File: src/rtl/imem_loader_pkg.sv
// Shared types and constants for the instruction-memory loader.
// The loader accepts a framed byte stream and writes the image into instr_mem.
package imem_loader_pkg;

    typedef enum logic [2:0] {
        ST_IDLE   = 3'd0,
        ST_LEN_LO = 3'd1,
        ST_LEN_HI = 3'd2,
        ST_DATA   = 3'd3,
        ST_CSUM   = 3'd4,
        ST_DONE   = 3'd5,
        ST_ERR    = 3'd6
    } loader_state_t;

    localparam int BYTES_PER_WORD = 4;
    localparam int LEN_BYTES      = 2;
    localparam int LEN_W          = 8 * LEN_BYTES;

    // A frame is only accepted when it carries at least one word and cannot overrun memory.
    function automatic logic len_ok(input logic [LEN_W-1:0] n, input int max_words);
        return (n != '0) && (int'(n) <= max_words);
    endfunction

endpackage

File: src/rtl/imem_loader_word_assembler.sv
// Collects little-endian bytes into one instruction word.
// Flags the byte that completes a word and presents the completed value on o_word.
module word_assembler
    import imem_loader_pkg::*;
#(
    parameter int WORD_W = 32
) (
    input  logic              clk,
    input  logic              rst,
    input  logic              i_clear,
    input  logic              i_load,
    input  logic [7:0]        i_byte,
    output logic [WORD_W-1:0] o_word,
    output logic              o_word_ready
);

    localparam int IDX_W = $clog2(BYTES_PER_WORD);

    logic [IDX_W-1:0]  r_byte_idx;
    logic [WORD_W-1:0] r_word;
    logic [WORD_W-1:0] w_word_next;

    // o_word already includes the byte being accepted, so the final byte lands in the write.
    always_comb begin
        w_word_next = r_word;
        w_word_next[8*r_byte_idx +: 8] = i_byte;
    end

    assign o_word       = w_word_next;
    assign o_word_ready = i_load && (r_byte_idx == IDX_W'(BYTES_PER_WORD - 1));

    always_ff @(posedge clk or negedge rst) begin
        if (!rst) begin
            r_byte_idx <= '0;
            r_word     <= '0;
        end else if (i_clear) begin
            r_byte_idx <= '0;
        end else if (i_load) begin
            r_word     <= w_word_next;
            r_byte_idx <= r_byte_idx + 1'b1;
        end
    end

endmodule

File: src/rtl/imem_loader.sv
// Write-side loader for instr_mem: parses the frame, writes the assembled words and verifies the XOR checksum.
// It keeps the CPU in reset until a complete, verified image has been loaded.
module imem_loader
    import imem_loader_pkg::*;
#(
    parameter int                  PC_WIDTH    = 32,
    parameter int                  INSTR_WIDTH = 32,
    parameter logic [PC_WIDTH-1:0] BASE_ADDR   = '0,
    parameter int                  MAX_WORDS   = 256
) (
    input  logic                   clk,
    input  logic                   rst,
    input  logic                   start,
    input  logic                   rx_valid,
    input  logic [7:0]             rx_data,
    output logic                   rx_ready,
    output logic                   imem_we,
    output logic [PC_WIDTH-1:0]    imem_addr,
    output logic [INSTR_WIDTH-1:0] imem_wdata,
    output logic                   cpu_rst,
    output logic                   busy,
    output logic                   done,
    output logic                   err
);

    localparam int WIDX_W = $clog2(MAX_WORDS + 1);

    loader_state_t          r_state;
    logic [7:0]             r_len_lo;
    logic [WIDX_W-1:0]      r_len;
    logic [WIDX_W-1:0]      r_word_idx;
    logic [7:0]             r_csum;
    logic                   r_we;
    logic [PC_WIDTH-1:0]    r_addr;
    logic [INSTR_WIDTH-1:0] r_wdata;
    logic                   r_cpu_rst;
    logic                   r_done;
    logic                   r_err;

    logic                   w_rx_ready;
    logic                   w_hs;
    logic                   w_start_ok;
    logic                   w_load;
    logic [LEN_W-1:0]       w_len;
    logic [INSTR_WIDTH-1:0] w_word;
    logic                   w_word_ready;
    logic                   w_last_word;

    assign w_rx_ready  = (r_state == ST_LEN_LO) || (r_state == ST_LEN_HI) ||
                         (r_state == ST_DATA)   || (r_state == ST_CSUM);
    assign w_hs        = rx_valid && w_rx_ready;
    assign w_start_ok  = start && ((r_state == ST_IDLE) || (r_state == ST_DONE) ||
                                   (r_state == ST_ERR));
    assign w_load      = w_hs && (r_state == ST_DATA);
    assign w_len       = {rx_data, r_len_lo};
    assign w_last_word = (r_word_idx == r_len - 1'b1);

    word_assembler #(
        .WORD_W (INSTR_WIDTH)
    ) u_asm (
        .clk          (clk),
        .rst          (rst),
        .i_clear      (w_start_ok),
        .i_load       (w_load),
        .i_byte       (rx_data),
        .o_word       (w_word),
        .o_word_ready (w_word_ready)
    );

    always_ff @(posedge clk or negedge rst) begin
        if (!rst) begin
            r_state    <= ST_IDLE;
            r_len_lo   <= '0;
            r_len      <= '0;
            r_word_idx <= '0;
            r_csum     <= '0;
            r_we       <= 1'b0;
            r_addr     <= '0;
            r_wdata    <= '0;
            r_cpu_rst  <= 1'b1;
            r_done     <= 1'b0;
            r_err      <= 1'b0;
        end else begin
            r_we <= 1'b0;
            // Write port is registered: strobe, address and data appear the cycle after byte 3.
            if (w_word_ready) begin
                r_we       <= 1'b1;
                r_addr     <= BASE_ADDR + PC_WIDTH'(r_word_idx) * PC_WIDTH'(BYTES_PER_WORD);
                r_wdata    <= w_word;
                r_word_idx <= r_word_idx + 1'b1;
            end
            if (w_load) begin
                r_csum <= r_csum ^ rx_data;
            end

            case (r_state)
                ST_IDLE, ST_DONE, ST_ERR: begin
                    if (start) begin
                        r_state    <= ST_LEN_LO;
                        r_done     <= 1'b0;
                        r_err      <= 1'b0;
                        r_word_idx <= '0;
                        r_csum     <= '0;
                        r_cpu_rst  <= 1'b1;
                    end
                end
                ST_LEN_LO: begin
                    if (w_hs) begin
                        r_len_lo <= rx_data;
                        r_state  <= ST_LEN_HI;
                    end
                end
                ST_LEN_HI: begin
                    if (w_hs) begin
                        if (len_ok(w_len, MAX_WORDS)) begin
                            r_len   <= WIDX_W'(w_len);
                            r_state <= ST_DATA;
                        end else begin
                            r_err   <= 1'b1;
                            r_state <= ST_ERR;
                        end
                    end
                end
                ST_DATA: begin
                    if (w_word_ready && w_last_word) begin
                        r_state <= ST_CSUM;
                    end
                end
                ST_CSUM: begin
                    if (w_hs) begin
                        if (rx_data == r_csum) begin
                            r_done    <= 1'b1;
                            r_cpu_rst <= 1'b0;
                            r_state   <= ST_DONE;
                        end else begin
                            r_err     <= 1'b1;
                            r_state   <= ST_ERR;
                        end
                    end
                end
                default: begin
                    r_state <= ST_IDLE;
                end
            endcase
        end
    end

    assign rx_ready   = w_rx_ready;
    assign busy       = w_rx_ready;
    assign imem_we    = r_we;
    assign imem_addr  = r_addr;
    assign imem_wdata = r_wdata;
    assign cpu_rst    = r_cpu_rst;
    assign done       = r_done;
    assign err        = r_err;

endmodule

File: config.mk
export PLATFORM = asap7
export DESIGN_NAME = imem_loader
export DESIGN_NICKNAME = d
export VERILOG_FILES = /design/src/rtl/imem_loader_pkg.sv /design/src/rtl/imem_loader_word_assembler.sv /design/src/rtl/imem_loader.sv
export SDC_FILE = /design/constraint.sdc
export NUM_CORES = 1
export LEC_CHECK = 0
export ABC_AREA = 1
export BUFFER_PORTS_ARGS = -buffer_cell BUFx2_ASAP7_75t_R
export CORE_ASPECT_RATIO = 1.75
export CORE_MARGIN = 0.5
export CORE_UTILIZATION = 41
export CORNER = BC
export CTS_BUF_LIST = BUFx4_ASAP7_75t_R BUFx8_ASAP7_75t_R BUFx16f_ASAP7_75t_R
export DETAILED_ROUTE_END_ITERATION = 12
export PLACE_DENSITY = 0.62
export SLEW_MARGIN = 40
export SYNTH_ARGS = -nofsm -noshare
export SYNTH_HDL_FRONTEND = slang
export SYNTH_HIERARCHICAL = 1
export SYNTH_MINIMUM_KEEP_SIZE = 0
export SYNTH_SLANG_ARGS = --single-unit
File: constraint.sdc
# times in ps, capacitances in fF
create_clock -name clk -period 420 [get_ports clk]
set_input_delay 63 -clock clk [delete_from_list [all_inputs] [get_ports clk]]
set_output_delay 63 -clock clk [all_outputs]
set_load 5 [all_outputs]
==> results.py, run 1 <==
metrics = {
    "pwr": {
        "power_per_cell_area_nw_per_um2": 20100,
        "vdd.ir_drop.worst_uv": 4490,
        "cellLeakagePower_nw": 64.6,
    },
    "layout": {
        "antennaDiodeCount": 0,
        "final_cell_mix": "130 x INVx1, 116 x DFFASRHQNx1, 116 x TIEHIx1",
        "final_common_cell": "INVx1",
        "area_growth_pct": 17.7,
        "layout-drive-gt1-share_pct": 19.9,
        "fin_nets": 945,
    },
    "route": {
        "antenna_left": 0,
        "drt_pass1_iterations": 4,
        "drt-total-wl_mm": 1.94,
        "m2Wirelength_um": 673,
        "avgRoutedWirePerCell_um": 1.77,
        "dr_wl_m3_mm": 1.13,
        "vias": 6599,
        "m4_length_um": 86,
        "drc": 0,
        "drt-initial-drc-count": 110,
        "viasPerCell": 6.00,
    },
    "synthesis": {
        "synthXorXnorAreaFrac_pct": 3.17,
        "yosys_warnings": 33,
        "ys.flop_type": "DFFASRHQNx1",
        "synth_compound_area_share_pct": 19.2,
        "synth_cell_type_count": 33,
        "synth_comb_area_leader": "simple AND/OR/NAND/NOR gates",
        "yosysSeqAreaShare_pct": 43.0,
        "synth_fa_ha_area_share_pct": 0,
        "synth_simple_gate_area_share_pct": 23.6,
        "ys_ff_latch": 116,
        "syn_inst": 762,
        "synthArstFlopShare_pct": 100,
        "syn_avg_cell_area_sq_um": 0.134,
        "synth_area_sq_um": 102,
    },
    "placement": {
        "place_ws_ps": 92.4,
        "io_buffers": 58,
        "hpwl_mm": 1.44,
        "place_congestion": 0.541,
    },
    "sta": {
        "tightest_slew_ps": 131,
        "fin_setup_tns_ps": 0,
        "fmax_mhz": 3010,
        "worst_slack_ps": 87.4,
        "setup-violations-final": 0,
        "skew_ps": 6.01,
        "maxSlewViolCount": 0,
        "holdWs_ps": 3.63,
        "rsz0062_at_grt": "no",
        "slew_headroom_pct": 59.1,
        "period_share_pct": 79.2,
        "fin_crit_ps": 333,
        "hold_viol": 0,
    },
    "clocking": {
        "cts_made_buffers": 17,
        "clock_latency_ps": 79,
        "cts.path.max_buffers": 2,
        "ctsResizeCount": 0,
        "clk_pin_slew_ps": 10,
        "cts.sinks": 116,
        "ctsHoldBuffers": 0,
        "clockRootBuffer": "BUFx4",
        "cts_tree": "built",
        "cts_setup_buffers": 0,
        "htreeDepth": 4,
    },
    "die": {
        "dieArea_sq_um": 283,
        "die_w_um": 12.9,
        "die_h_um": 21.9,
        "start_util_pct": 41.4,
        "ios": 82,
        "core_sq_um": 247,
        "num_rows": 77,
    },
    "global_route": {
        "grt_pass1_vias": 6330,
        "grt_pass1_wl_mm": 3.14,
        "grt_max_degree": 56,
        "overflow": 0,
        "grt_util_all_layers_pct": 8.95,
    },
    "hold_path": {
        "hold_path.class": "primary input to async pin",
    },
    "worst_setup_path": {
        "crit_fanout": 19,
        "cp-end-kind": "flop",
        "critPathLaunchType": "flop",
        "path_class": "flop to flop",
        "cp_data_arrival_time_ps": 395,
        "required_ps": 482,
    },
    "outcome": {
        "status": "finished clean",
    },
    "run": {
        "cap_violations": 0,
    },
}
-- per-layer routing --
metal  track usage (%)  vias to the layer above  share of wire (%)
M3                20.9                      224                 58
M6                   0                        0                  0
M4                2.27                       56                4.4
M2                17.4                     3773                 35
M7                   0                        -                  0
M1                   -                     2546                  -
M5                2.70                        0                2.6
-- registers in the layout, summed over array words and instances, names as in the netlist --
name,cells
r_word_idx,9
imem_we,1
r_csum,8
imem_addr,9
u_asm/r_byte_idx,2
r_len_lo,8
r_state,3
imem_wdata,32
u_asm/r_word,32
r_len,9
cpu_rst,1
err,1
done,1
-- power by group --
group | switching [mW] | internal, mW | total (mW)
clock network | 0.208 | 0.415 | 0.622
logic | 0.642 | 0.405 | 1.05
registers | 0.130 | 0.616 | 0.746
total | 0.980 | 1.44 | 2.42
-- final timing paths --
path,from,to,slack (ps),cells past startpoint
min,rst,imem_wdata[15],4,2
max,r_state[1],r_word_idx[7],87,13
max in group asynchronous,rst,r_len_lo[5],322,4
min reg2reg,r_len_lo[5],r_len[5],38,1
max reg2reg,r_state[1],r_word_idx[7],87,13
min in group clk,rx_data[7],r_len_lo[7],6,2
-- cells by family (layout without fill, tap and decap cells) --
family | after synthesis | count (layout)
and+or+nand+nor | 241 | 241
other | 3 | 139
DFF | 116 | 116
xor gates and xnor gates | 20 | 20
buffers and inverters | 197 | 244
AOI/OAI and AO/OA | 185 | 185
-- cells in the mapped netlist, types with 4 or more instances --
cell | number | share of area, %
NOR2x1 | 78 | 6.7
NAND2x2 | 8 | 1.1
AOI21x1 | 43 | 4.9
BUFx3 | 8 | 0.68
AO21x1 | 68 | 5.8
INVx1 | 130 | 5.6
AND3x1 | 15 | 1.3
OAI21x1 | 61 | 7.0
NAND2x1 | 69 | 5.9
NOR2x2 | 4 | 0.57
XOR2x2 | 18 | 2.8
DFFASRHQNx1 | 116 | 43
AND4x1 | 6 | 0.60
OA211x2 | 8 | 0.91
BUFx2 | 42 | 3.0
INVx2 | 8 | 0.46
NAND3x1 | 26 | 4.1
BUFx6f | 5 | 0.71
AND2x2 | 29 | 2.5
-- area by class of cell --
type,count,area (sq um)
repair buffers,73,5.96
clock inverters,10,0.700
tie cells,139,6.08
inverters,140,6.33
fillers,1411,127
clock buffers,21,5.79
well taps,154,4.49
flip-flops and latches,116,44.0
multi-input cells,446,47.0
-- metrics by stage --
step | instance area, sq um | std cells | util (%) | power [mW]
after floorplan | 108 | 898 | - | 1.66
after global placement | 113 | 1065 | 45.8 | 1.80
after detailed placement | 113 | 1065 | 45.8 | 1.80
after CTS | 120 | 1096 | 48.5 | 2.43
after global routing | 120 | 1099 | 48.7 | 2.50
final | 120 | 1099 | 48.7 | 2.42
-- critical path, stage by stage (launching register included) --
cell	delay (ps)
DFFASRHQNx1	52
INVx1	19
AND3x1	34
AND2x2	21
INVx1	13
NOR2x2	28
INVx2	20
NOR2x1	18
AND3x1	23
AND3x1	26
AND3x1	21
INVx1	8
AO21x1	17
NOR2x1	7
Note: power is estimated with default switching activity, not from simulation.
==> inputs of run 2 (changes only) <==
--- a/config.mk
+++ b/config.mk
@@ -13,7 +13,7 @@
 export CORNER = BC
 export CTS_BUF_LIST = BUFx4_ASAP7_75t_R BUFx8_ASAP7_75t_R BUFx16f_ASAP7_75t_R
 export DETAILED_ROUTE_END_ITERATION = 12
-export PLACE_DENSITY = 0.62
+export PLACE_DENSITY = 0.64
 export SLEW_MARGIN = 40
 export SYNTH_ARGS = -nofsm -noshare
 export SYNTH_HDL_FRONTEND = slang
==> constraint.sdc (replaced) <==
# times in ps, capacitances in fF
create_clock -name clk -period 290 [get_ports clk]
set_input_delay 43.5 -clock clk [delete_from_list [all_inputs] [get_ports clk]]
set_output_delay 43.5 -clock clk [all_outputs]
set_load 5 [all_outputs]
==> results.py, run 2 (synthesized netlist as in run 1, its figures left out) <==
metrics = {
    "clocking": {
        "cts.path.max_buffers": 2,
        "htreeDepth": 4,
        "cts_tree": "built",
        "clock_latency_ps": 79,
        "clockRootBuffer": "BUFx4",
        "cts_made_buffers": 17,
        "clk_pin_slew_ps": 10,
        "cts.sinks": 116,
    },
    "sta": {
        "hold_viol": 0,
        "period_share_pct": 94.6,
        "rsz0062_at_grt": "no",
        "worst_slack_ps": 15.6,
        "holdWs_ps": 2.13,
        "skew_ps": 6.15,
        "maxSlewViolCount": 0,
        "fin_setup_tns_ps": 0,
        "slew_headroom_pct": 55.7,
        "fmax_mhz": 3640,
        "setup-violations-final": 0,
        "fin_crit_ps": 274,
        "tightest_slew_ps": 142,
    },
    "hold_path": {
        "hold_path.class": "primary input to flop",
    },
    "layout": {
        "fin_area_sq_um": 122,
        "final_cell_mix": "126 x INVx1, 116 x DFFASRHQNx1, 116 x TIEHIx1",
        "layout-drive-gt1-share_pct": 22.1,
        "antennaDiodeCount": 0,
        "fin_util_pct": 49.4,
        "final_common_cell": "INVx1",
        "fin_nets": 964,
        "final_cell_count_no_fill": 1117,
        "area_growth_pct": 19.3,
    },
    "global_route": {
        "grt_util_all_layers_pct": 9.00,
        "overflow": 0,
        "grt.m3_usage_pct": 21.3,
        "grt_pass1_wl_mm": 3.16,
        "grt_pass1_vias": 6375,
        "grt_max_degree": 47,
        "use_m4_pct": 2.22,
        "top_usage_layer": "M3",
        "use_m2_pct": 17.1,
    },
    "placement": {
        "place_congestion": 0.520,
        "place_ws_ps": 21.5,
        "io_buffers": 58,
        "dp_cells": 1067,
        "hpwl_mm": 1.43,
        "place_area_sq_um": 114,
    },
    "route": {
        "avgRoutedWirePerCell_um": 1.76,
        "drt-initial-drc-count": 160,
        "drt_pass1_iterations": 4,
        "drt-total-wl_mm": 1.96,
        "antenna_left": 0,
        "vias": 6659,
        "viasPerCell": 5.96,
        "drc": 0,
    },
    "outcome": {
        "status": "finished clean",
    },
    "pwr": {
        "vdd.ir_drop.worst_uv": 7250,
        "power_per_cell_area_nw_per_um2": 29100,
        "cellLeakagePower_nw": 65.9,
        "report.power.total_mw": 3.55,
    },
    "die": {
        "die_h_um": 21.9,
        "start_util_pct": 41.4,
        "die_w_um": 12.9,
        "dieArea_sq_um": 283,
        "num_rows": 77,
        "core_sq_um": 247,
        "ios": 82,
    },
    "worst_setup_path": {
        "required_ps": 352,
        "path_class": "flop to flop",
        "cp-end-kind": "flop",
        "crit_fanout": 6,
        "critPathLaunchType": "flop",
        "cp_data_arrival_time_ps": 336,
    },
    "run": {
        "cap_violations": 0,
    },
}
[run 2: where the power goes]
group | switching, mW | internal (mW) | leakage (nW)
Sequential | 0.186 | 0.892 | 13.8
Combinational | 0.937 | 0.600 | 45.6
Clock | 0.287 | 0.648 | 6.46
Total | 1.41 | 2.14 | 65.9
[run 2: layout make-up]
class,count,area [sq um]
tie cells,139,6.08
clock inverters,4,0.277
well taps,154,4.49
fillers,1340,125
multi-input cells,446,47.3
flip-flops and latches,116,44.0
inverters,140,6.42
clock buffers,26,6.44
repair buffers,92,7.04
[run 2: metal layers]
| metal | vias to the layer above | wire [um] |
|---|---|---|
| M7 | - | 0 |
| M6 | 0 | 0 |
| M5 | 0 | 42 |
| M4 | 54 | 87 |
| M3 | 220 | 1170 |
| M2 | 3800 | 662 |
| M1 | 2585 | - |
[run 2: path summary, 6_finish.rpt]
check | cells after the start | slack, ps | end | startpoint
setup / recovery | 13 | 16 | r_word_idx[7] | r_state[1]
hold / removal | 4 | 2 | u_asm/r_word[25] | rx_data[1]
setup reg to reg | 13 | 16 | r_word_idx[7] | r_state[1]
hold reg to reg | 1 | 39 | r_len[6] | r_len_lo[6]
max in group asynchronous | 5 | 223 | r_state[2] | rst
min in group asynchronous | 4 | 4 | cpu_rst | rst
[run 2: repair_timing]
action / CTS / global route
setup endpoints to repair: 2 / 0
hold buffers: 17 / 2
endpoints found under the hold margin: 43 / 2
setup buffers: 1 / 0
resized for setup: 1 / 0
[run 2: critical path: stages (launching register included)]
cell         delay (ps)
DFFASRHQNx1          54
INVx2                15
AND3x4               26
AND2x4               17
INVx3                 7
NOR2x2               13
INVx3                13
NOR2x2               11
AND3x1               22
AND3x2               25
AND3x1               19
INVx1                 8
AO21x1               17
NOR2x1                7
==> inputs of run 3 (changes only) <==
--- a/config.mk
+++ b/config.mk
@@ -9,11 +9,11 @@
 export BUFFER_PORTS_ARGS = -buffer_cell BUFx2_ASAP7_75t_R
 export CORE_ASPECT_RATIO = 1.75
 export CORE_MARGIN = 0.5
-export CORE_UTILIZATION = 41
+export CORE_UTILIZATION = 35
 export CORNER = BC
 export CTS_BUF_LIST = BUFx4_ASAP7_75t_R BUFx8_ASAP7_75t_R BUFx16f_ASAP7_75t_R
 export DETAILED_ROUTE_END_ITERATION = 12
-export PLACE_DENSITY = 0.64
+export PLACE_DENSITY = 0.57
 export SLEW_MARGIN = 40
 export SYNTH_ARGS = -nofsm -noshare
 export SYNTH_HDL_FRONTEND = slang
==> results.py, run 3 (synthesized netlist as in run 1, its figures left out) <==
metrics = {
    "global_route": {
        "overflow": 0,
        "grt_max_degree": 49,
        "top_usage_layer": "M3",
        "grt_pass1_vias": 6246,
        "grt_util_all_layers_pct": 7.84,
        "grt_pass1_wl_mm": 3.20,
        "use_m4_pct": 1.73,
        "use_m2_pct": 15.8,
        "grt.m3_usage_pct": 17.6,
    },
    "worst_setup_path": {
        "path_class": "flop to primary output",
        "crit_buf_inv": 2,
        "cp_data_arrival_time_ps": 235,
        "crit_path_max_incr_delay_ps": 54,
        "critPathLaunchType": "flop",
        "cp_slowest_cell": "DFFASRHQNx1",
        "crit_chain": "INVx1 > AND3x1 > NOR2x2 > OAI21x1 > BUFx2",
        "cp_top_family": "buffers and inverters",
        "crit_fanout": 5,
        "cp-end-kind": "primary output",
        "required_ps": 247,
    },
    "pwr": {
        "clockPowerShare_pct": 25.7,
        "seqPwrFrac_pct": 30.9,
        "pwr-share-comb_pct": 43.4,
        "cellInternalPower_mw": 2.10,
        "power.share.switching_pct": 40.2,
        "power_per_cell_area_nw_per_um2": 29100,
        "vdd.ir_drop.worst_uv": 7180,
        "cellLeakagePower_nw": 65.0,
        "power.switching_mw": 1.41,
        "report.power.total_mw": 3.52,
    },
    "die": {
        "ios": 82,
        "core_sq_um": 288,
        "num_rows": 83,
        "die_h_um": 23.6,
        "dieArea_sq_um": 329,
        "die_w_um": 13.9,
        "start_util_pct": 35.5,
    },
    "layout": {
        "fin_nets": 945,
        "fillers": 1560,
        "fin_util_pct": 42.0,
        "multi_input_area_sq_um": 47.3,
        "final_common_cell": "INVx1",
        "area_growth_pct": 18.2,
        "ff_latch_area_sq_um": 44.0,
        "final_cell_mix": "127 x INVx1, 116 x DFFASRHQNx1, 116 x TIEHIx1",
        "antennaDiodeCount": 0,
        "layout-drive-gt1-share_pct": 20.3,
        "fin_area_sq_um": 121,
    },
    "sta": {
        "tightest_slew_ps": 154,
        "hold_viol": 0,
        "worst_slack_ps": 11.1,
        "rsz0062_at_grt": "no",
        "fin_crit_ps": 279,
        "maxSlewViolCount": 0,
        "slew_headroom_pct": 51.9,
        "setup-violations-final": 0,
        "fin_setup_tns_ps": 0,
        "skew_ps": 7.55,
        "fmax_mhz": 3590,
        "period_share_pct": 96.2,
    },
    "placement": {
        "place_congestion": 0.553,
        "place_ws_ps": 23.6,
        "hpwl_mm": 1.48,
        "io_buffers": 58,
        "place_area_sq_um": 114,
    },
    "clocking": {
        "clockRootBuffer": "BUFx8",
        "clk_pin_slew_ps": 9,
        "cts_setup_buffers": 0,
        "cts.sinks": 116,
        "ctsHoldBuffers": 0,
        "cts_made_buffers": 17,
        "clock_latency_ps": 62,
        "ctsResizeCount": 0,
        "htreeDepth": 4,
        "cts_tree": "built",
        "cts.path.max_buffers": 2,
    },
    "run": {
        "cap_violations": 0,
    },
    "hold_path": {
        "hold_path.class": "primary input to async pin",
    },
    "route": {
        "drt-initial-drc-count": 126,
        "drc": 0,
        "avgRoutedWirePerCell_um": 1.81,
        "vias": 6566,
        "antenna_left": 0,
        "drt_pass1_iterations": 4,
        "viasPerCell": 5.93,
        "drt-total-wl_mm": 2.00,
    },
    "outcome": {
        "status": "finished clean",
    },
}
run 3: power by group through the flow:
stage,clock (mW),sequential [mW],combinational (mW)
5_1_grt,0.941,1.10,1.60
6_report,0.905,1.09,1.53
4_1_cts,0.914,1.09,1.54
3_3_place_gp,0,1.10,1.53
3_5_place_dp,0,1.09,1.53
2_1_floorplan,0,1.07,1.34
run 3: metrics by stage:
stage | std cells | hold slack (ps)
floorplan | 898 | 17.7
global placement | 1080 | 39.7
detailed placement | 1080 | 39.7
CTS | 1108 | 4.90
global route | 1108 | 5.46
finish | 1108 | 3.46
run 3: final cells by class:
| cell class | instances | area share, % |
|---|---|---|
| well taps | 166 | 4.00 |
| clock buffers | 23 | 5.20 |
| repair buffers | 73 | 4.73 |
| clock inverters | 5 | 0.265 |
| multi-input cells | 446 | 39.1 |
| inverters | 140 | 5.30 |
| tie cells | 139 | 5.03 |
| flip-flops and latches | 116 | 36.4 |
run 3: path summary, 6_finish.rpt:
path / slack, ps / to / start / depth (start not counted)
max: 11 / rx_ready / r_state[2] / 5
min: 3 / u_asm/r_word[14] / rst / 1
max reg2reg: 17 / r_word_idx[7] / r_state[1] / 13
min reg2reg: 39 / r_len[4] / r_len_lo[4] / 1
max in group asynchronous: 202 / imem_wdata[6] / rst / 2
min in group clk: 9 / r_len_lo[1] / rx_data[1] / 2
run 3: routing by layer:
metal  part of all wire, %  wire length [um]
M7                       0                 0
M6                       0                 0
M5                     2.9                59
M4                     4.8                97
M3                      57              1130
M2                      36               712
